The PDK used here is IHP SG13G2 with a modified .lib file: the timing, capacitance and power values were changed, while the .lef, .gds and wire RC files are unchanged. All results below are for the modified .lib, and differ from what the original PDK gives.

**config.mk**
```make
export PLATFORM = ihp-sg13g2
export DESIGN_NAME = tri_bus_arbiter
export DESIGN_NICKNAME = d
export VERILOG_FILES = /design/src/rtl/tri_bus_pkg.sv /design/src/rtl/tri_bus_arbiter_rr_pick.sv /design/src/rtl/tri_bus_arbiter.sv
export SDC_FILE = /design/constraint.sdc
export NUM_CORES = 1
export LEC_CHECK = 0
export BUFFER_PORTS_ARGS = -buffer_cell sg13g2_buf_4
export CAP_MARGIN = 20
export CORE_AREA = 18 18 81 84
export DETAILED_ROUTE_END_ITERATION = 6
export DIE_AREA = 0 0 99 102
export GPL_ROUTABILITY_DRIVEN = 0
export LIB_FILES = /design/modified/sg13g2_stdcell_typ_1p20V_25C.lib
export PLACE_DENSITY = 0.65
export SLEW_MARGIN = 15
export SYNTH_ARGS = -nofsm -noshare
export SYNTH_HDL_FRONTEND = slang
export SYNTH_SLANG_ARGS = --single-unit
export TNS_END_PERCENT = 1
```
**constraint.sdc**
```tcl
create_clock -name clk -period 1.3 [get_ports clk]
set_clock_uncertainty 0.2 [all_clocks]
set_input_delay 0.13 -clock clk [delete_from_list [all_inputs] [get_ports clk]]
set_output_delay 0.13 -clock clk [all_outputs]
set_load 0.05 [all_outputs]
```
**src/rtl/tri_bus_pkg.sv**
```systemverilog
// Shared constants for the tri_bus_arbiter slice.
// Provides the arbiter FSM state encoding, the default data width and
// helpers that size the hold counter and the source-index pointer.
package tri_bus_pkg;

  typedef enum logic [1:0] {
    StIdle  = 2'd0,
    StGrant = 2'd1,
    StTurn  = 2'd2
  } state_e;

  localparam int unsigned DefaultWidth = 4;

  // Counter must be able to hold the value max_hold itself.
  function automatic int unsigned cnt_width(int unsigned max_hold);
    return $clog2(max_hold + 1);
  endfunction

  // Index width, never zero so single-source builds still elaborate.
  function automatic int unsigned idx_width(int unsigned n);
    return (n > 1) ? $clog2(n) : 1;
  endfunction

endpackage

```
**src/rtl/tri_bus_arbiter_rr_pick.sv**
```systemverilog
// rr_pick: combinational round-robin selector.
// Ports:
//   req   - per-source request vector
//   last  - index of the previous owner
//   idx   - winning source index (first set req bit after last, wrapping)
//   valid - at least one request is set
module rr_pick
  import tri_bus_pkg::*;
#(
  parameter int unsigned N_SRC = 4,
  localparam int unsigned IdxW = idx_width(N_SRC)
) (
  input  logic [N_SRC-1:0] req,
  input  logic [IdxW-1:0]  last,
  output logic [IdxW-1:0]  idx,
  output logic             valid
);

  logic [IdxW-1:0] cand;

  always_comb begin
    idx   = '0;
    valid = 1'b0;
    cand  = '0;
    // Offsets 1..N_SRC visit last+1 first and last itself at the very end.
    for (int unsigned off = 1; off <= N_SRC; off++) begin
      cand = IdxW'((32'(last) + off) % N_SRC);
      if (!valid && req[cand]) begin
        valid = 1'b1;
        idx   = cand;
      end
    end
  end

endmodule

```
**src/rtl/tri_bus_arbiter.sv**
```systemverilog
// tri_bus_arbiter: round-robin owner arbiter feeding a tristate bus buffer.
// Grants one requester at a time, forwards its data, caps tenure at
// MAX_HOLD cycles and forces one all-off cycle between owners so two
// drivers are never enabled together.
// Ports:
//   clk     - clock, rising edge
//   reset   - synchronous, active-high
//   req     - per-source request (level)
//   data_in - packed source data, source i at [i*WIDTH +: WIDTH]
//   gnt     - registered one-hot-or-zero grant
//   tri_en  - registered buffer enable (== |gnt)
//   tri_in  - registered owner data, zero when no owner
module tri_bus_arbiter
  import tri_bus_pkg::*;
#(
  parameter int unsigned N_SRC    = 4,
  parameter int unsigned WIDTH    = DefaultWidth,
  parameter int unsigned MAX_HOLD = 4
) (
  input  logic                     clk,
  input  logic                     reset,
  input  logic [N_SRC-1:0]         req,
  input  logic [N_SRC*WIDTH-1:0]   data_in,
  output logic [N_SRC-1:0]         gnt,
  output logic                     tri_en,
  output logic [WIDTH-1:0]         tri_in
);

  localparam int unsigned IdxW = idx_width(N_SRC);
  localparam int unsigned CntW = cnt_width(MAX_HOLD);

  state_e            state_q, state_d;
  logic [IdxW-1:0]   ptr_q, ptr_d;
  logic [CntW-1:0]   cnt_q, cnt_d;
  logic [N_SRC-1:0]  gnt_q, gnt_d;
  logic              en_q, en_d;
  logic [WIDTH-1:0]  tin_q, tin_d;

  logic [IdxW-1:0]   pick_idx;
  logic              pick_valid;
  logic              grant_d;
  logic [IdxW-1:0]   sel_idx;
  logic [WIDTH-1:0]  sel_data;

  rr_pick #(
    .N_SRC (N_SRC)
  ) u_rr_pick (
    .req   (req),
    .last  (ptr_q),
    .idx   (pick_idx),
    .valid (pick_valid)
  );

  // Next-state logic. grant_d marks that the next state is GRANT, which is
  // the only state whose registered outputs are non-zero.
  always_comb begin
    state_d = state_q;
    ptr_d   = ptr_q;
    cnt_d   = cnt_q;
    grant_d = 1'b0;
    sel_idx = ptr_q;
    case (state_q)
      StIdle, StTurn: begin
        if (pick_valid) begin
          state_d = StGrant;
          ptr_d   = pick_idx;
          cnt_d   = CntW'(1);
          grant_d = 1'b1;
          sel_idx = pick_idx;
        end else begin
          state_d = StIdle;
          cnt_d   = '0;
        end
      end
      StGrant: begin
        // Other requests are not looked at until the tenure ends.
        if (!req[ptr_q] || (cnt_q == CntW'(MAX_HOLD))) begin
          state_d = StTurn;
          cnt_d   = '0;
        end else begin
          cnt_d   = cnt_q + CntW'(1);
          grant_d = 1'b1;
        end
      end
      default: begin
        // Unreachable encoding: fall back to IDLE with outputs off.
        state_d = StIdle;
        cnt_d   = '0;
      end
    endcase
  end

  // Data mux for the owner (new winner on a granting edge, else current).
  always_comb begin
    sel_data = '0;
    for (int unsigned i = 0; i < N_SRC; i++) begin
      if (sel_idx == IdxW'(i)) begin
        sel_data = data_in[i*WIDTH +: WIDTH];
      end
    end
  end

  always_comb begin
    gnt_d = '0;
    if (grant_d) begin
      gnt_d[sel_idx] = 1'b1;
    end
    en_d  = grant_d;
    tin_d = grant_d ? sel_data : '0;
  end

  always_ff @(posedge clk) begin
    if (reset) begin
      state_q <= StIdle;
      ptr_q   <= IdxW'(N_SRC - 1);
      cnt_q   <= '0;
      gnt_q   <= '0;
      en_q    <= 1'b0;
      tin_q   <= '0;
    end else begin
      state_q <= state_d;
      ptr_q   <= ptr_d;
      cnt_q   <= cnt_d;
      gnt_q   <= gnt_d;
      en_q    <= en_d;
      tin_q   <= tin_d;
    end
  end

  assign gnt    = gnt_q;
  assign tri_en = en_q;
  assign tri_in = tin_q;

endmodule

```
**ihp-sg13g2_excerpts/config.mk**
```make
# Some lines of ihp-sg13g2/config.mk
# A value set with ?= is a default, which the design's own settings replace.
export DONT_USE_CELLS += \
sg13g2_lgcp_1 \
sg13g2_sighold \
sg13g2_slgcp_1 \
sg13g2_dfrbp_2
export MIN_ROUTING_LAYER    ?= Metal2
export MAX_ROUTING_LAYER    ?= Metal5
```
**ihp-sg13g2_excerpts/tech.lef**
```lef
# Some lines of ihp-sg13g2/lef/sg13g2_tech.lef
LAYER Metal1
  TYPE ROUTING ;
  DIRECTION HORIZONTAL ;
  PITCH 0.42 ;
  WIDTH 0.16 ;
END Metal1
LAYER Metal2
  TYPE ROUTING ;
  DIRECTION VERTICAL ;
  PITCH 0.48 ;
  WIDTH 0.20 ;
END Metal2
LAYER Metal3
  TYPE ROUTING ;
  DIRECTION HORIZONTAL ;
  PITCH 0.42 ;
  WIDTH 0.20 ;
END Metal3
LAYER Metal4
  TYPE ROUTING ;
  DIRECTION VERTICAL ;
  PITCH 0.48 ;
  WIDTH 0.20 ;
END Metal4
LAYER Metal5
  TYPE ROUTING ;
  DIRECTION HORIZONTAL ;
  PITCH 0.42 ;
  WIDTH 0.20 ;
END Metal5
# Some lines of ihp-sg13g2/lef/sg13g2_stdcell.lef
SITE CoreSite
  CLASS CORE ;
  SIZE 0.48 BY 3.78 ;
END CoreSite
```
**ihp-sg13g2_excerpts/setRC.tcl**
```tcl
# Some lines of ihp-sg13g2/setRC.tcl
# Resistance in kohm and capacitance in pF, per um of wire. Final timing uses extracted values instead.
set_layer_rc -layer Metal2 -resistance 2.53519E-03 -capacitance 1.69121E-04
set_layer_rc -layer Metal3 -resistance 1.54329E-03 -capacitance 1.82832E-04
set_layer_rc -layer Metal4 -resistance 6.31424E-04 -capacitance 1.66454E-04
set_layer_rc -layer Metal5 -resistance 6.84051E-04 -capacitance 8.57431E-05
set_wire_rc -signal -resistance 2.07259E-03 -capacitance 1.73072E-04
set_wire_rc -clock -resistance 2.48603E-03 -capacitance 1.44812E-04
```
**ihp-sg13g2_excerpts/modified/cells.lib**
```liberty
/* modified .lib: these are not the original PDK's values */
/* An excerpt, not the whole library; the values are the modified ones that the flow read. Cells:
   for some kinds of gate, the type with the most instances after synthesis (run 1). It also covers
   part of the worst setup path after synthesis (run 1). Delay tables are given for some arcs of
   that path, cut to the rows and columns near its slews and loads. Of an arc's conditions, only
   those that set its delay on the path are kept. Further tables are examples, with their first few
   index points only. Everything else is left out. */
/* /design/modified/sg13g2_stdcell_typ_1p20V_25C.lib (modified) */
library (sg13g2_stdcell_typ_1p20V_25C) {
  delay_model : table_lookup;
  capacitive_load_unit (1,pf);
  leakage_power_unit : "1pW";
  time_unit : "1ns";
  voltage_unit : "1V";
  input_threshold_pct_fall : 50;
  input_threshold_pct_rise : 50;
  nom_voltage : 1.2;
  output_threshold_pct_fall : 50;
  output_threshold_pct_rise : 50;
  slew_lower_threshold_pct_fall : 20;
  slew_lower_threshold_pct_rise : 20;
  slew_upper_threshold_pct_fall : 80;
  slew_upper_threshold_pct_rise : 80;
  power_lut_template (POWER_7x7ds1) {
    variable_1 : input_transition_time;
    variable_2 : total_output_net_capacitance;
  }
  lu_table_template (TIMING_DELAY_7x7ds1) {
    variable_1 : input_net_transition;
    variable_2 : total_output_net_capacitance;
  }
  power_lut_template (passive_POWER_7x1ds1) {
    variable_1 : input_transition_time;
  }
  cell (sg13g2_a21oi_1) {
    area : 9.072;
    cell_leakage_power : 61.8176;
    pin (Y) {
      direction : "output";
      function : "!((A1*A2)+B1)";
      max_capacitance : 0.3;
    }
    pin (A1) {
      direction : "input";
      capacitance : 0.00256183;
      rise_capacitance : 0.00253803;
      fall_capacitance : 0.00258563;
    }
    pin (A2) {
      direction : "input";
      capacitance : 0.00259207;
      rise_capacitance : 0.00263145;
      fall_capacitance : 0.00255269;
    }
    pin (B1) {
      direction : "input";
      capacitance : 0.00244655;
      rise_capacitance : 0.00250648;
      fall_capacitance : 0.00238662;
    }
  }
  cell (sg13g2_a21oi_2) {
    area : 14.5152;
    pin (Y) {
      direction : "output";
      function : "!((A1*A2)+B1)";
      max_capacitance : 0.6;
      timing () {
        related_pin : "B1";
        timing_sense : negative_unate;
        timing_type : combinational;
        when : "(A1 * !A2)";
        cell_rise (TIMING_DELAY_7x7ds1) {
          index_1 ("0.0186, 0.0966");
          index_2 ("0.001, 0.0468, 0.078");
          values ( \
            "0.0309534, 0.136442, 0.206154", \
            "0.0508618, 0.163574, 0.233465" \
          );
        }
      }
    }
    pin (A1) {
      direction : "input";
      capacitance : 0.00494108;
      rise_capacitance : 0.00489439;
      fall_capacitance : 0.00498777;
    }
    pin (A2) {
      direction : "input";
      capacitance : 0.00516824;
      rise_capacitance : 0.00524566;
      fall_capacitance : 0.00509082;
    }
    pin (B1) {
      direction : "input";
      capacitance : 0.00479409;
      rise_capacitance : 0.0049144;
      fall_capacitance : 0.00467378;
    }
  }
  cell (sg13g2_and2_1) {
    area : 9.072;
    cell_leakage_power : 89.4465;
    pin (X) {
      direction : "output";
      function : "(A*B)";
      max_capacitance : 0.3;
    }
    pin (A) {
      direction : "input";
      capacitance : 0.00269511;
      rise_capacitance : 0.00269703;
      fall_capacitance : 0.00269318;
    }
    pin (B) {
      direction : "input";
      capacitance : 0.00268829;
      rise_capacitance : 0.00274487;
      fall_capacitance : 0.0026317;
    }
  }
  cell (sg13g2_and4_1) {
    area : 14.5152;
    pin (X) {
      direction : "output";
      function : "(A*B*C*D)";
      max_capacitance : 0.3;
      timing () {
        related_pin : "B";
        timing_sense : positive_unate;
        timing_type : combinational;
        cell_fall (TIMING_DELAY_7x7ds1) {
          index_1 ("0.0186, 0.0966, 0.174");
          index_2 ("0.001, 0.0234, 0.039");
          values ( \
            "0.0662659, 0.121636, 0.155189", \
            "0.10227, 0.15862, 0.192358", \
            "0.126194, 0.18418, 0.217981" \
          );
        }
      }
    }
    pin (A) {
      direction : "input";
      capacitance : 0.00251196;
      rise_capacitance : 0.00249778;
      fall_capacitance : 0.00252613;
    }
    pin (B) {
      direction : "input";
      capacitance : 0.00264554;
      rise_capacitance : 0.00268208;
      fall_capacitance : 0.00260899;
    }
    pin (C) {
      direction : "input";
      capacitance : 0.00264066;
      rise_capacitance : 0.00268707;
      fall_capacitance : 0.00259425;
    }
    pin (D) {
      direction : "input";
      capacitance : 0.0026491;
      rise_capacitance : 0.00270551;
      fall_capacitance : 0.00259268;
    }
  }
  cell (sg13g2_buf_8) {
    area : 23.5872;
    cell_leakage_power : 401.76;
    pin (X) {
      direction : "output";
      function : "A";
      max_capacitance : 2.4;
      timing () {
        related_pin : "A";
        timing_sense : positive_unate;
        timing_type : combinational;
        cell_fall (TIMING_DELAY_7x7ds1) {
          index_1 ("0.0186, 0.0966");
          index_2 ("0.001, 0.1872, 0.312");
          values ( \
            "0.051063, 0.104153, 0.133085", \
            "0.0811604, 0.13523, 0.16421" \
          );
        }
      }
    }
    pin (A) {
      direction : "input";
      capacitance : 0.00967933;
      rise_capacitance : 0.009841;
      fall_capacitance : 0.00951767;
    }
  }
  cell (sg13g2_dfrbpq_1) {
    area : 48.9888;
    cell_leakage_power : 239.943;
    pin (Q) {
      direction : "output";
      function : "IQ";
      max_capacitance : 0.3;
      timing () {
        related_pin : "CLK";
        timing_sense : non_unate;
        timing_type : rising_edge;
        cell_fall (TIMING_DELAY_7x7ds1) {
          index_1 ("0.0186, 0.0966, 0.174");
          index_2 ("0.001, 0.0234, 0.039");
          values ( \
            "0.104914, 0.1422, 0.165737", \
            "0.130488, 0.16786, 0.19149", \
            "0.14768, 0.185033, 0.208637" \
          );
        }
      }
    }
    pin (CLK) {
      direction : "input";
      capacitance : 0.00238192;
      rise_capacitance : 0.00255364;
      fall_capacitance : 0.00218159;
      internal_power () {
        rise_power (passive_POWER_7x1ds1) {
          index_1 ("0.0186, 0.0966, 0.174");
          values ( \
            "0.0118201, 0.0114067, 0.011435" \
          );
        }
      }
    }
    pin (D) {
      direction : "input";
      capacitance : 0.00122087;
      rise_capacitance : 0.0012122;
      fall_capacitance : 0.00122956;
    }
    pin (RESET_B) {
      direction : "input";
      capacitance : 0.00437453;
      rise_capacitance : 0.00438307;
      fall_capacitance : 0.00436741;
    }
    ff (IQ,IQN) {
      clear : "RESET_B'";
      clocked_on : "CLK";
      next_state : "D";
    }
  }
  cell (sg13g2_inv_1) {
    area : 5.4432;
    cell_leakage_power : 42.2121;
    pin (Y) {
      direction : "output";
      function : "!(A)";
      max_capacitance : 0.3;
      timing () {
        related_pin : "A";
        timing_sense : negative_unate;
        timing_type : combinational;
        cell_rise (TIMING_DELAY_7x7ds1) {
          index_1 ("0.0186, 0.0966, 0.174");
          index_2 ("0.001, 0.0234, 0.039");
          values ( \
            "0.0106936, 0.0441464, 0.0666312", \
            "0.0207134, 0.0662371, 0.0896178", \
            "0.0257188, 0.0837356, 0.109843" \
          );
        }
      }
    }
    pin (A) {
      direction : "input";
      capacitance : 0.00272408;
      rise_capacitance : 0.00277324;
      fall_capacitance : 0.00267492;
    }
  }
  cell (sg13g2_mux4_1) {
    area : 38.1024;
    cell_leakage_power : 241.787;
    pin (X) {
      direction : "output";
      function : "(A0*(!S0*!S1))+(A1*(S0*!S1))+(A2*(!S0*S1))+(A3*(S0*S1))";
      max_capacitance : 0.3;
      timing () {
        related_pin : "S0";
        timing_sense : negative_unate;
        timing_type : combinational;
        when : "(A2 * !A3 * S1)";
        cell_fall (TIMING_DELAY_7x7ds1) {
          index_1 ("0.0966, 0.174");
          index_2 ("0.001, 0.0234");
          values ( \
            "0.117214, 0.157615", \
            "0.129842, 0.1702" \
          );
        }
      }
      internal_power () {
        related_pin : "S1";
        rise_power (POWER_7x7ds1) {
          index_1 ("0.0186, 0.0966");
          index_2 ("0.001, 0.0234");
          values ( \
            "0.00557735, 0.00580175", \
            "0.0057974, 0.0060692" \
          );
        }
      }
    }
    pin (A0) {
      direction : "input";
      capacitance : 0.00258763;
      rise_capacitance : 0.00262807;
      fall_capacitance : 0.0025472;
    }
    pin (A1) {
      direction : "input";
      capacitance : 0.00256656;
      rise_capacitance : 0.00260451;
      fall_capacitance : 0.00252861;
    }
    pin (A2) {
      direction : "input";
      capacitance : 0.00258638;
      rise_capacitance : 0.0026252;
      fall_capacitance : 0.00254755;
    }
    pin (A3) {
      direction : "input";
      capacitance : 0.00264381;
      rise_capacitance : 0.00268155;
      fall_capacitance : 0.00260606;
    }
    pin (S0) {
      direction : "input";
      capacitance : 0.00767137;
      rise_capacitance : 0.00914251;
      fall_capacitance : 0.00620022;
    }
    pin (S1) {
      direction : "input";
      capacitance : 0.00466679;
      rise_capacitance : 0.00471817;
      fall_capacitance : 0.0046154;
    }
  }
  cell (sg13g2_nand2b_1) {
    area : 9.072;
    cell_leakage_power : 61.7366;
    pin (Y) {
      direction : "output";
      function : "!(!A_N*B)";
      max_capacitance : 0.3;
      timing () {
        related_pin : "A_N";
        timing_sense : positive_unate;
        timing_type : combinational;
        cell_fall (TIMING_DELAY_7x7ds1) {
          index_1 ("0.0186, 0.0966");
          index_2 ("0.001, 0.0234, 0.039");
          values ( \
            "0.0457347, 0.115841, 0.162618", \
            "0.0692464, 0.139786, 0.186676" \
          );
        }
      }
    }
    pin (A_N) {
      direction : "input";
      capacitance : 0.00219734;
      rise_capacitance : 0.00222666;
      fall_capacitance : 0.00216801;
    }
    pin (B) {
      direction : "input";
      capacitance : 0.00296486;
      rise_capacitance : 0.00308084;
      fall_capacitance : 0.0028489;
    }
  }
  cell (sg13g2_nor2_1) {
    area : 7.2576;
    cell_leakage_power : 34.8279;
    pin (Y) {
      direction : "output";
      function : "!(A+B)";
      max_capacitance : 0.3;
      timing () {
        related_pin : "A";
        timing_sense : negative_unate;
        timing_type : combinational;
        cell_rise (TIMING_DELAY_7x7ds1) {
          index_1 ("0.0186, 0.0966");
          index_2 ("0.001, 0.0234, 0.039");
          values ( \
            "0.0226519, 0.0933752, 0.141856", \
            "0.0354297, 0.110182, 0.158825" \
          );
        }
      }
      internal_power () {
        related_pin : "B";
        rise_power (POWER_7x7ds1) {
          index_1 ("0.0186, 0.0966");
          index_2 ("0.001, 0.0234, 0.039");
          values ( \
            "0.0013741, 0.00163111, 0.00163265", \
            "0.00132278, 0.0014753, 0.00149715" \
          );
        }
      }
    }
    pin (A) {
      direction : "input";
      capacitance : 0.00340556;
      rise_capacitance : 0.00337364;
      fall_capacitance : 0.00343748;
    }
    pin (B) {
      direction : "input";
      capacitance : 0.00326935;
      rise_capacitance : 0.0033519;
      fall_capacitance : 0.00318678;
    }
  }
  cell (sg13g2_o21ai_1) {
    area : 9.072;
    cell_leakage_power : 55.7216;
    pin (Y) {
      direction : "output";
      function : "!((A1+A2)*B1)";
      max_capacitance : 0.3;
      timing () {
        related_pin : "A1";
        timing_sense : negative_unate;
        timing_type : combinational;
        cell_rise (TIMING_DELAY_7x7ds1) {
          index_1 ("0.0186, 0.0966, 0.174");
          index_2 ("0.001, 0.0234");
          values ( \
            "0.0407733, 0.136412", \
            "0.0581625, 0.15618", \
            "0.0694692, 0.173097" \
          );
        }
      }
    }
    pin (A1) {
      direction : "input";
      capacitance : 0.00360756;
      rise_capacitance : 0.00370667;
      fall_capacitance : 0.00350844;
    }
    pin (A2) {
      direction : "input";
      capacitance : 0.00357444;
      rise_capacitance : 0.00377447;
      fall_capacitance : 0.00337442;
    }
    pin (B1) {
      direction : "input";
      capacitance : 0.0034343;
      rise_capacitance : 0.00353059;
      fall_capacitance : 0.00333801;
    }
  }
  cell (sg13g2_or2_1) {
    area : 9.072;
    cell_leakage_power : 79.2775;
    pin (X) {
      direction : "output";
      function : "(A+B)";
      max_capacitance : 0.3;
    }
    pin (A) {
      direction : "input";
      capacitance : 0.00286375;
      rise_capacitance : 0.00285279;
      fall_capacitance : 0.0028747;
    }
    pin (B) {
      direction : "input";
      capacitance : 0.00266466;
      rise_capacitance : 0.00272479;
      fall_capacitance : 0.00260451;
    }
  }
  cell (sg13g2_or4_1) {
    area : 14.5152;
    pin (X) {
      direction : "output";
      function : "(A+B+C+D)";
      max_capacitance : 0.3;
      timing () {
        related_pin : "D";
        timing_sense : positive_unate;
        timing_type : combinational;
        cell_fall (TIMING_DELAY_7x7ds1) {
          index_1 ("0.0186, 0.0966, 0.174");
          index_2 ("0.001, 0.0234");
          values ( \
            "0.0844302, 0.136463", \
            "0.0999456, 0.152191", \
            "0.114329, 0.166814" \
          );
        }
      }
    }
    pin (A) {
      direction : "input";
      capacitance : 0.00300191;
      rise_capacitance : 0.00301718;
      fall_capacitance : 0.00298663;
    }
    pin (B) {
      direction : "input";
      capacitance : 0.00289669;
      rise_capacitance : 0.00293741;
      fall_capacitance : 0.00285599;
    }
    pin (C) {
      direction : "input";
      capacitance : 0.00285869;
      rise_capacitance : 0.00291783;
      fall_capacitance : 0.00279957;
    }
    pin (D) {
      direction : "input";
      capacitance : 0.00276346;
      rise_capacitance : 0.00288442;
      fall_capacitance : 0.00264249;
    }
  }
  cell (sg13g2_tiehi) {
    area : 7.2576;
    cell_leakage_power : 36.5816;
    pin (L_HI) {
      direction : "output";
      function : "1";
    }
  }
  cell (sg13g2_xnor2_1) {
    area : 14.5152;
    cell_leakage_power : 142.18;
    pin (Y) {
      direction : "output";
      function : "!(A^B)";
      max_capacitance : 0.3;
      timing () {
        related_pin : "A";
        timing_sense : non_unate;
        timing_type : combinational;
        cell_rise (TIMING_DELAY_7x7ds1) {
          index_1 ("0.0186, 0.0966, 0.174");
          index_2 ("0.001, 0.0234, 0.039");
          values ( \
            "0.0364454, 0.124898, 0.185152", \
            "0.0548983, 0.146451, 0.206949", \
            "0.0663616, 0.165066, 0.226087" \
          );
        }
      }
    }
    pin (A) {
      direction : "input";
      capacitance : 0.00466609;
      rise_capacitance : 0.00469363;
      fall_capacitance : 0.00463854;
    }
    pin (B) {
      direction : "input";
      capacitance : 0.0042233;
      rise_capacitance : 0.00424098;
      fall_capacitance : 0.00420562;
    }
  }
}
```
(results with the modified .lib)
=== Cells and area after synthesis (run 1), for the excerpt's cell types ===
{| class="wikitable"
|+ Instances and area
! cell type !! count !! area of all instances (sq um)
|-
| dfrbpq_1 || 16 || 783.8
|-
| nor2_1 || 8 || 58.1
|-
| inv_1 || 6 || 32.7
|-
| mux4_1 || 5 || 190.5
|-
| nand2b_1 || 5 || 45.4
|-
| a21oi_1 || 4 || 36.3
|-
| and2_1 || 4 || 36.3
|-
| o21ai_1 || 4 || 36.3
|-
| a21oi_2 || 3 || 43.5
|-
| or2_1 || 3 || 27.2
|-
| xnor2_1 || 2 || 29.0
|-
| buf_8 || 1 || 23.6
|-
| and4_1 || 1 || 14.5
|-
| or4_1 || 1 || 14.5
|-
| tiehi || 1 || 7.3
|-
| other types (12) || 17 || 188.7
|-
| total || 81 || 1567.6
|}

=== Cell delays on the worst setup path before layout (run 1) ===
Ideal clock, no wire load.

* Path kind: register to register
* Clock arrival at the launching flip-flop: 0.0000 ns

{| class="wikitable"
|+ Arc by arc
! cell type !! pins !! edge in and out !! input transition (ns) !! fanout !! load capacitance (pF) !! arc delay (ns)
|-
| dfrbpq_1 || CLK -> Q || rise -> fall || 0.0000 || 1 || 0.0095 || 0.1130
|-
| buf_8 || A -> X || fall -> fall || 0.0265 || 8 || 0.0292 || 0.0621
|-
| nand2b_1 || A_N -> Y || fall -> fall || 0.0216 || 2 || 0.0050 || 0.0591
|-
| or4_1 || D -> X || fall -> fall || 0.0356 || 2 || 0.0055 || 0.0982
|-
| and4_1 || B -> X || fall -> fall || 0.0300 || 1 || 0.0047 || 0.0806
|-
| a21oi_2 || B1 -> Y || fall -> rise || 0.0284 || 8 || 0.0358 || 0.1144
|-
| mux4_1 || S0 -> X || rise -> fall || 0.1335 || 1 || 0.0026 || 0.1262
|-
| and2_1 || B -> X || fall -> fall || 0.0192 || 1 || 0.0012 || 0.0598
|}

* Arrival: 0.7135 ns
* Data required time: 1.0209 ns
* Slack: 0.3075 ns

(results with the modified .lib)
==> results of run 1 <==
through the flow:
stage | cells | power [mW]
2_1_floorplan | 96 | 1.07
3_3_place_gp | 125 | 1.17
3_5_place_dp | 125 | 1.17
4_1_cts | 141 | 1.36
5_1_grt | 147 | 1.42
6_report | 147 | 1.36
Yosys cell counts:
library cell | instances | area [sq um]
sg13g2_mux2_2 | 1 | 20.0
sg13g2_or4_1 | 1 | 14.5
sg13g2_tiehi | 1 | 7.26
sg13g2_nor4_1 | 1 | 10.9
sg13g2_nor2_1 | 8 | 58.1
sg13g2_a21oi_2 | 3 | 43.5
sg13g2_xnor2_1 | 2 | 29.0
sg13g2_nand2_1 | 4 | 29.0
sg13g2_o21ai_1 | 4 | 36.3
sg13g2_and4_1 | 1 | 14.5
sg13g2_or2_1 | 3 | 27.2
sg13g2_mux2_1 | 1 | 18.1
sg13g2_dfrbpq_1 | 16 | 784
sg13g2_mux4_1 | 5 | 191
sg13g2_a22oi_1 | 1 | 10.8
sg13g2_a21oi_1 | 4 | 36.3
sg13g2_or3_1 | 1 | 12.7
sg13g2_buf_8 | 1 | 23.6
sg13g2_a21o_1 | 1 | 12.7
sg13g2_nand4_1 | 1 | 10.9
sg13g2_inv_1 | 6 | 32.7
sg13g2_nand3_1 | 1 | 9.07
sg13g2_a221oi_1 | 1 | 14.5
sg13g2_nand2b_1 | 5 | 45.4
sg13g2_and3_1 | 1 | 12.7
sg13g2_nor2b_1 | 3 | 27.2
sg13g2_and2_1 | 4 | 36.3
path summary, 6_finish.rpt:
kind / startpoint / end / slack, ps / cells after the start
hold / removal: req[2] / state_q[0] / 10 / 5
hold reg to reg: state_q[1] / cnt_q[2] / 30 / 3
setup / recovery: ptr_q[1] / tri_in[3] / 230 / 6
setup reg to reg: ptr_q[1] / tri_in[3] / 230 / 6
registers in the layout, indices dropped and copies added (netlist names):
register / count
cnt_q: 3
state_q: 2
ptr_q: 2
tri_en: 1
tri_in: 4
gnt: 4
final cells by class:
cell class / instances / area [sq um] / area share
Sequential cell: 16 / 784 / 0.325
Multi-Input combinational cell: 57 / 720 / 0.299
Inverter: 6 / 32.7 / 0.0135
Timing Repair Buffer: 47 / 713 / 0.296
Tie cell: 16 / 116 / 0.0482
Clock buffer: 5 / 45.4 / 0.0188
logic make-up after synthesis:
group / after synthesis / synth area share
compound gates: 14 / 0.0984
mux: 7 / 0.146
xor+xnor: 2 / 0.0185
other cells: 1 / 0.00463
flops: 16 / 0.500
buf+inv: 7 / 0.0359
simple gates: 34 / 0.197
per-layer routing:
metal	track usage	vias to the layer above	wire [um]
Metal3	0.0606	6	1080
Metal5	0	-	0
Metal1	-	419	-
Metal2	0.132	346	2100
Metal4	0	0	26
power groups by stage:
stage	clock, mW	combinational [mW]	sequential [mW]
finish	0.162	0.369	0.825
global route	0.190	0.398	0.831
CTS	0.168	0.361	0.826
detailed placement	0	0.342	0.833
global placement	0	0.340	0.831
floorplan	0	0.178	0.891
critical path, delay by kind of cell (launching register included):
kind | cells | cell delay [ps]
flip-flops | 1 | 170
multiplexers | 1 | 130
AND/OR/NAND/NOR | 4 | 340
AO/OA/AOI/OAI | 1 | 150
timing repair:
item / CTS / global route
hold buffers: 11 / 6
setup buffers: 0 / 0
hold endpoints to repair: 16 / 3
gates resized for setup: 0 / 0
placed cells by master, fill, tap and decap left out, types with 2 or more instances in the layout:
cell type | netlist | layout
sg13g2_nand2_1 | 4 | 4
sg13g2_inv_1 | 6 | 6
sg13g2_o21ai_1 | 4 | 4
sg13g2_nand2b_1 | 5 | 5
sg13g2_or2_1 | 3 | 3
sg13g2_nor2_1 | 8 | 8
sg13g2_dfrbpq_1 | 16 | 16
sg13g2_mux4_1 | 5 | 5
sg13g2_a21oi_1 | 4 | 4
sg13g2_buf_4 | 0 | 30
sg13g2_a21oi_2 | 3 | 3
sg13g2_dlygate4sd3_1 | 0 | 17
sg13g2_nor2b_1 | 3 | 3
sg13g2_tiehi | 1 | 16
sg13g2_and2_1 | 4 | 4
sg13g2_xnor2_1 | 2 | 2
sg13g2_buf_2 | 0 | 5
==> impl_metrics.sql, run 1 <==
INSERT INTO impl_metrics (metric_group, metric, value, unit) VALUES
('sta', 'timing.final.crit_period', '1070', 'ps'),
('sta', 'hold_violations', '0', ''),
('routing', 'final_antenna_net_count', '0', ''),
('sta', 'report.final.setup_viol', '0', ''),
('die', 'dieWidth', '99', 'um'),
('synthesis', 'yosys_warnings', '1', ''),
('die', 'floorplan.initialDensity', '0.391', ''),
('cts', 'clkLatencyLatePin', '150', 'ps'),
('grt', 'gr-usage-all-layers', '0.0462', ''),
('routing', 'drt-pass1-iter-count', '4', ''),
('outcome', 'result_of_the_run', 'finished clean', ''),
('synthesis', 'seq_area_frac_synth', '0.500', ''),
('sta', 'totalNegativeSetupSlack', '0', 'ps'),
('power_and_ir_drop', 'p_clk_frac', '0.120', ''),
('worst_hold_path', 'timing.hold.worst.class', 'primary input to flop', ''),
('synthesis', 'yosysUniqueCellTypes', '27', ''),
('cells_and_area', 'n_antenna_cell', '0', ''),
('worst_setup_path', 'critPathRequiredTime', '1170', 'ps'),
('cts', 'clk_pin_slew_worst_paths', '40', 'ps'),
('sta', 'timing_worst_slew_pin_value', '184', 'ps'),
('cts', 'clock-sinks', '16', ''),
('synthesis', 'syn_area_per_cell', '19.4', 'sq um'),
('worst_setup_path', 'critical_path.max_fanout', '8', ''),
('worst_setup_path', 'timing_worst_setup_path_type', 'flop to flop', ''),
('flow_run', 'cap_violations', '0', ''),
('cts', 'cts.htree.levels', '2', ''),
('place', 'post-place-ws', '222', 'ps'),
('cells_and_area', 'finish.utilization', '0.601', ''),
('sta', 'final-max-slew-violation-count', '0', ''),
('synthesis', 'synth-seq-cells', '16', ''),
('power_and_ir_drop', 'internal_power', '1.04', 'mW'),
('worst_setup_path', 'critical_path.endpoint_type', 'flop', ''),
('die', 'rows', '17', ''),
('sta', 'final.period_utilization', '0.826', ''),
('place', 'placedInstanceArea', '2090', 'sq um'),
('die', 'taps', '0', ''),
('routing', 'routed_wire_length_per_instance', '21.9', 'um'),
('power_and_ir_drop', 'seq_power_share', '0.608', ''),
('grt', 'antenna_found_initial', '0', ''),
('cells_and_area', 'design_area', '2410', 'sq um'),
('die', 'floorplan.die.height', '102', 'um'),
('sta', 'fanout_violations', '0', ''),
('worst_setup_path', 'largest_stage_delay_worst_path', '170', 'ps'),
('cells_and_area', 'post_route_cells_drive_above_1_share', '0.265', ''),
('place', 'buffer_ports.inserted', '30', ''),
('sta', 'layout_setup_ws', '226', 'ps'),
('power_and_ir_drop', 'swShare', '0.232', ''),
('cells_and_area', 'finalNetCount', '171', ''),
('routing', 'post-route-drc-count', '0', ''),
('cts', 'clockRootBuffer', 'sg13g2_buf_2', ''),
('power_and_ir_drop', 'power_frac_comb', '0.272', ''),
('power_and_ir_drop', 'power_switching', '0.314', 'mW'),
('power_and_ir_drop', 'cellLeakagePower', '72.2', 'nW'),
('routing', 'detail_route.vias_per_cell', '5.24', ''),
('sta', 'timing.slew.headroom', '0.927', ''),
('cells_and_area', 'areaGrowthSynthToFinish', '53.8', '%'),
('worst_setup_path', 'crit_arrival', '950', 'ps'),
('synthesis', 'syn_area', '1570', 'sq um'),
('sta', 'fin_hold_ws', '10.1', 'ps'),
('routing', 'iteration_0_drc_markers', '34', ''),
('die', 'top_level_ports', '31', ''),
('sta', 'fmax', '0.931', 'GHz'),
('cts', 'numCtsBuffers', '5', ''),
('grt', 'grt_start_max_net_pins', '9', ''),
('synthesis', 'synth_cells', '81', ''),
('grt', 'grt_pass1_wl', '4980', 'um'),
('grt', 'first_global_vias', '773', ''),
('sta', 'grt_setup_unrepaired', 'no', ''),
('worst_setup_path', 'critical-path-slowest-cell', 'sg13g2_dfrbpq_1', ''),
('grt', 'grt_remaining_overflow', '0', ''),
('worst_setup_path', 'timing.critical_path.from_type', 'flop', ''),
('die', 'die_area', '10100', 'sq um'),
('power_and_ir_drop', 'ir_worst_vdd', '3770', 'uV'),
('place', 'hpwl', '2330', 'um'),
('routing', 'dr_total_vias', '771', ''),
('cells_and_area', 'fillCellCount', '203', ''),
('routing', 'routed_wl', '3210', 'um'),
('die', 'core_area', '4010', 'sq um'),
('worst_setup_path', 'critical_path.cell_chain', 'nand2b_1 > or4_1 > and4_1 > a21oi_2 > mux4_1 > and2_1', ''),
('cts', 'clock_tree_from_tritoncts', 'done', ''),
('cts', 'cts-root-to-sink-buffers', '2', ''),
('power_and_ir_drop', 'power.density_cell_area', '563', 'nW/um^2');
No activity file was read; power rests on OpenSTA's default activity.
==> inputs of run 2 (changes only) <==
Settings changed: ABC_AREA set to 1, CORE_AREA 18 18 81 84 to unset, CORE_UTILIZATION set to 49, DIE_AREA 0 0 99 102 to unset, PLACE_DENSITY 0.65 to 0.77.
Clock period 1.3 ns to 0.9 ns, I/O delays scaled along.
(results with the modified .lib)
==> impl_metrics.sql, run 2 <==
INSERT INTO impl_metrics (metric_group, metric, value, unit) VALUES
('worst_setup_path', 'critical_path.max_fanout', '8', ''),
('routing', 'iteration_0_drc_markers', '107', ''),
('flow_run', 'cap_violations', '0', ''),
('die', 'floorplan.die.height', '99.7', 'um'),
('synthesis', 'synth_cells', '150', ''),
('sta', 'timing_worst_slew_pin_value', '126', 'ps'),
('worst_setup_path', 'reg2reg_launch_point', 'ptr_q[0]', ''),
('worst_hold_path', 'timing.hold.worst.class', 'primary input to flop', ''),
('power_and_ir_drop', 'ir_worst_vdd', '19900', 'uV'),
('cts', 'clkLatencyLatePin', '150', 'ps'),
('die', 'top_level_ports', '31', ''),
('sta', 'timing.final.crit_period', '1000', 'ps'),
('power_and_ir_drop', 'swShare', '0.442', ''),
('synthesis', 'yosys_warnings', '1', ''),
('die', 'floorplan.initialDensity', '0.528', ''),
('worst_setup_path', 'timing.critical_path.from_type', 'flop', ''),
('cells_and_area', 'most-common-layout-cells', '32 x sg13g2_inv_1, 32 x sg13g2_buf_4, 22 x sg13g2_nor2_2, 22 x sg13g2_nor3_2, 19 x sg13g2_buf_1', ''),
('grt', 'antenna_found_initial', '0', ''),
('cts', 'cts.htree.levels', '2', ''),
('synthesis', 'yosys.area.top_type_share', '0.382', ''),
('synthesis', 'synth-seq-cells', '16', ''),
('routing', 'post-route-drc-count', '0', ''),
('routing', 'drt-pass1-iter-count', '4', ''),
('sta', 'final-max-slew-violation-count', '0', ''),
('synthesis', 'leading_cell_types_by_total_area_after_synthesis', 'sg13g2_dfrbpq_1 38%, sg13g2_nor3_1 9.3%, sg13g2_nor2_2 9.0%, sg13g2_inv_1 8.5%, sg13g2_nor2_1 7.4%', ''),
('die', 'rows', '16', ''),
('routing', 'routed_wl', '4680', 'um'),
('place', 'post-place-ws', '-79.4', 'ps'),
('cells_and_area', 'finish.utilization', '0.845', ''),
('routing', 'detail_route.vias_per_cell', '4.79', ''),
('worst_hold_path', 'worstHoldStart', 'data_in[1]', ''),
('worst_setup_path', 'timing_worst_setup_path_type', 'flop to flop', ''),
('grt', 'grt_start_max_net_pins', '9', ''),
('outcome', 'failed_checks', 'negative hold slack, negative setup slack', ''),
('synthesis', 'synth.most_common_cell', 'sg13g2_inv_1', ''),
('cells_and_area', 'fillCellCount', '149', ''),
('sta', 'timing.slew.headroom', '0.950', ''),
('synthesis', 'syn_area_per_cell', '13.7', 'sq um'),
('worst_setup_path', 'critical_path.cell_chain', 'xnor2_1 > nand3_1 > nor2_2 > nor2_2 > nor2_2 > nor2_2 > buf_4 > nor3_1 > nor2_1 > inv_1 > nor2_2 > nor2b_2', ''),
('die', 'dieWidth', '99.7', 'um'),
('sta', 'grt_setup_unrepaired', 'yes', ''),
('worst_setup_path', 'largest_stage_delay_worst_path', '190', 'ps'),
('grt', 'grt_remaining_overflow', '0', ''),
('place', 'hpwl', '3340', 'um'),
('die', 'core_area', '3890', 'sq um'),
('grt', 'first_global_vias', '1207', ''),
('sta', 'hold_violations', '1', ''),
('power_and_ir_drop', 'power.density_cell_area', '1510', 'nW/um^2'),
('synthesis', 'netlist.top_cell.by_area', 'sg13g2_dfrbpq_1', ''),
('worst_setup_path', 'cp_common_cell', 'sg13g2_nor2_2', ''),
('cells_and_area', 'areaGrowthSynthToFinish', '60.0', '%'),
('power_and_ir_drop', 'seq_power_share', '0.305', ''),
('die', 'taps', '0', ''),
('power_and_ir_drop', 'fin_total_pwr', '4.95', 'mW'),
('place', 'buffer_ports.inserted', '30', ''),
('cells_and_area', 'n_antenna_cell', '0', ''),
('worst_setup_path', 'worst_setup_path_startpoint', 'ptr_q[0]', ''),
('sta', 'report.final.setup_viol', '11', ''),
('cts', 'clock_tree_from_tritoncts', 'done', ''),
('power_and_ir_drop', 'power_frac_comb', '0.638', ''),
('routing', 'routed_wire_length_per_instance', '19.0', 'um'),
('worst_setup_path', 'critPathRequiredTime', '770', 'ps'),
('worst_setup_path', 'worst_setup_path_endpoint', 'tri_in[1]', ''),
('synthesis', 'synth-main-ff-cell', 'sg13g2_dfrbpq_1', ''),
('sta', 'fmax', '0.999', 'GHz'),
('sta', 'fin_hold_ws', '-53.7', 'ps'),
('outcome', 'result_of_the_run', 'finished with violations', ''),
('worst_setup_path', 'crit_arrival', '870', 'ps'),
('synthesis', 'syn_area', '2050', 'sq um'),
('cts', 'numCtsBuffers', '5', ''),
('power_and_ir_drop', 'cellLeakagePower', '38.8', 'nW'),
('sta', 'final.period_utilization', '1.11', ''),
('grt', 'grt_pass1_wl', '7550', 'um'),
('synthesis', 'yosysUniqueCellTypes', '24', ''),
('cts', 'clock-sinks', '16', ''),
('worst_setup_path', 'critical-path-slowest-cell', 'sg13g2_dfrbpq_2', ''),
('synthesis', 'netlist_top_cells_count', '32 x sg13g2_inv_1, 21 x sg13g2_nor2_1, 21 x sg13g2_nor3_1', ''),
('sta', 'fanout_violations', '0', ''),
('power_and_ir_drop', 'internal_power', '2.76', 'mW'),
('cts', 'clockRootBuffer', 'sg13g2_buf_2', ''),
('synthesis', 'seq_area_frac_synth', '0.382', ''),
('power_and_ir_drop', 'p_clk_frac', '0.057', ''),
('cts', 'post_cts_hold_buffer_count', '17', ''),
('cts', 'clk_pin_slew_worst_paths', '40', 'ps'),
('worst_setup_path', 'reg2reg_to', 'tri_in[1]', ''),
('cells_and_area', 'post_route_cells_drive_above_1_share', '0.447', ''),
('worst_setup_path', 'reg2reg_setup_slack', '-100', 'ps'),
('power_and_ir_drop', 'power_switching', '2.19', 'mW'),
('grt', 'gr-usage-all-layers', '0.0718', ''),
('routing', 'final_antenna_net_count', '0', ''),
('cts', 'cts-root-to-sink-buffers', '2', ''),
('cells_and_area', 'finalNetCount', '267', ''),
('sta', 'layout_setup_ws', '-101', 'ps'),
('routing', 'dr_total_vias', '1178', ''),
('die', 'die_area', '9950', 'sq um'),
('worst_setup_path', 'depth_of_the_worst_register_to_register_path', '12', ''),
('worst_setup_path', 'critical_path.endpoint_type', 'flop', '');
## run 2: cell families (layout without fill, tap and decap cells)
group | Yosys count | in the layout | synth area share
flops | 16 | 16 | 0.382
compound gates | 6 | 6 | 0.0292
xor+xnor | 2 | 2 | 0.0141
other cells | 1 | 16 | 0.00353
simple gates | 87 | 87 | 0.426
buf+inv | 38 | 119 | 0.146
## run 2: worst min path at each step
| stage | depth (start not counted) | endpoint | slack, ps |
|---|---|---|---|
| after detailed placement | 1 | state_q[1] | -30 |
| after global placement | 1 | state_q[1] | -40 |
| after global routing | 7 | tri_in[1] | -60 |
| after CTS | 7 | tri_in[1] | -70 |
| final | 7 | tri_in[1] | -50 |
| after floorplan | 1 | state_q[0] | -80 |
## run 2: power by group through the flow
stage	Sequential (mW)	Clock, mW	Combinational (mW)
floorplan	1.68	0	1.67
global placement	1.51	0	2.62
detailed placement	1.52	0	2.70
CTS	1.51	0.289	3.04
global route	1.53	0.332	3.42
finish	1.51	0.282	3.16
## run 2: final cells by class
| class | count | area, sq um | area share |
|---|---|---|---|
| tie | 16 | 116 | 0.0353 |
| timing repair buffer | 76 | 1020 | 0.309 |
| inverter | 35 | 210 | 0.0641 |
| multi-input combinational | 95 | 1090 | 0.331 |
| sequential | 16 | 787 | 0.240 |
| clock buffer | 8 | 67.1 | 0.0204 |
## run 2: critical path, delay by kind of cell, from the launching register on
family	cells	cell delay, ps
xor gates and xnor gates	1	100
DFF	1	190
buffers and inverters	2	90
and+or+nand+nor	9	350
## run 2: per-stage QoR
step	TNS [ps]	cell area [sq um]	cells	hold WS, ps
floorplan	0	2160	165	-76.3
global placement	-302	2770	218	-39.0
detailed placement	-566	2770	218	-28.6
CTS	-562	3260	246	-69.6
finish	-639	3290	246	-53.7
global route	-1370	3290	246	-61.9
## run 2: layer usage
layer   GRT usage  part of all wire  wire (um)
Metal2      0.207              0.59       2770
Metal3     0.0905              0.34       1600
Metal4    0.00551             0.066        307
Metal5          0                 0          0
## run 2: repair_timing
action / in CTS / in global routing
pin swaps: 18 / 2
gates resized for setup: 21 / 6
setup buffers: 3 / 0
hold endpoints to repair: 16 / 1
endpoints found under the setup margin: 11 / 15
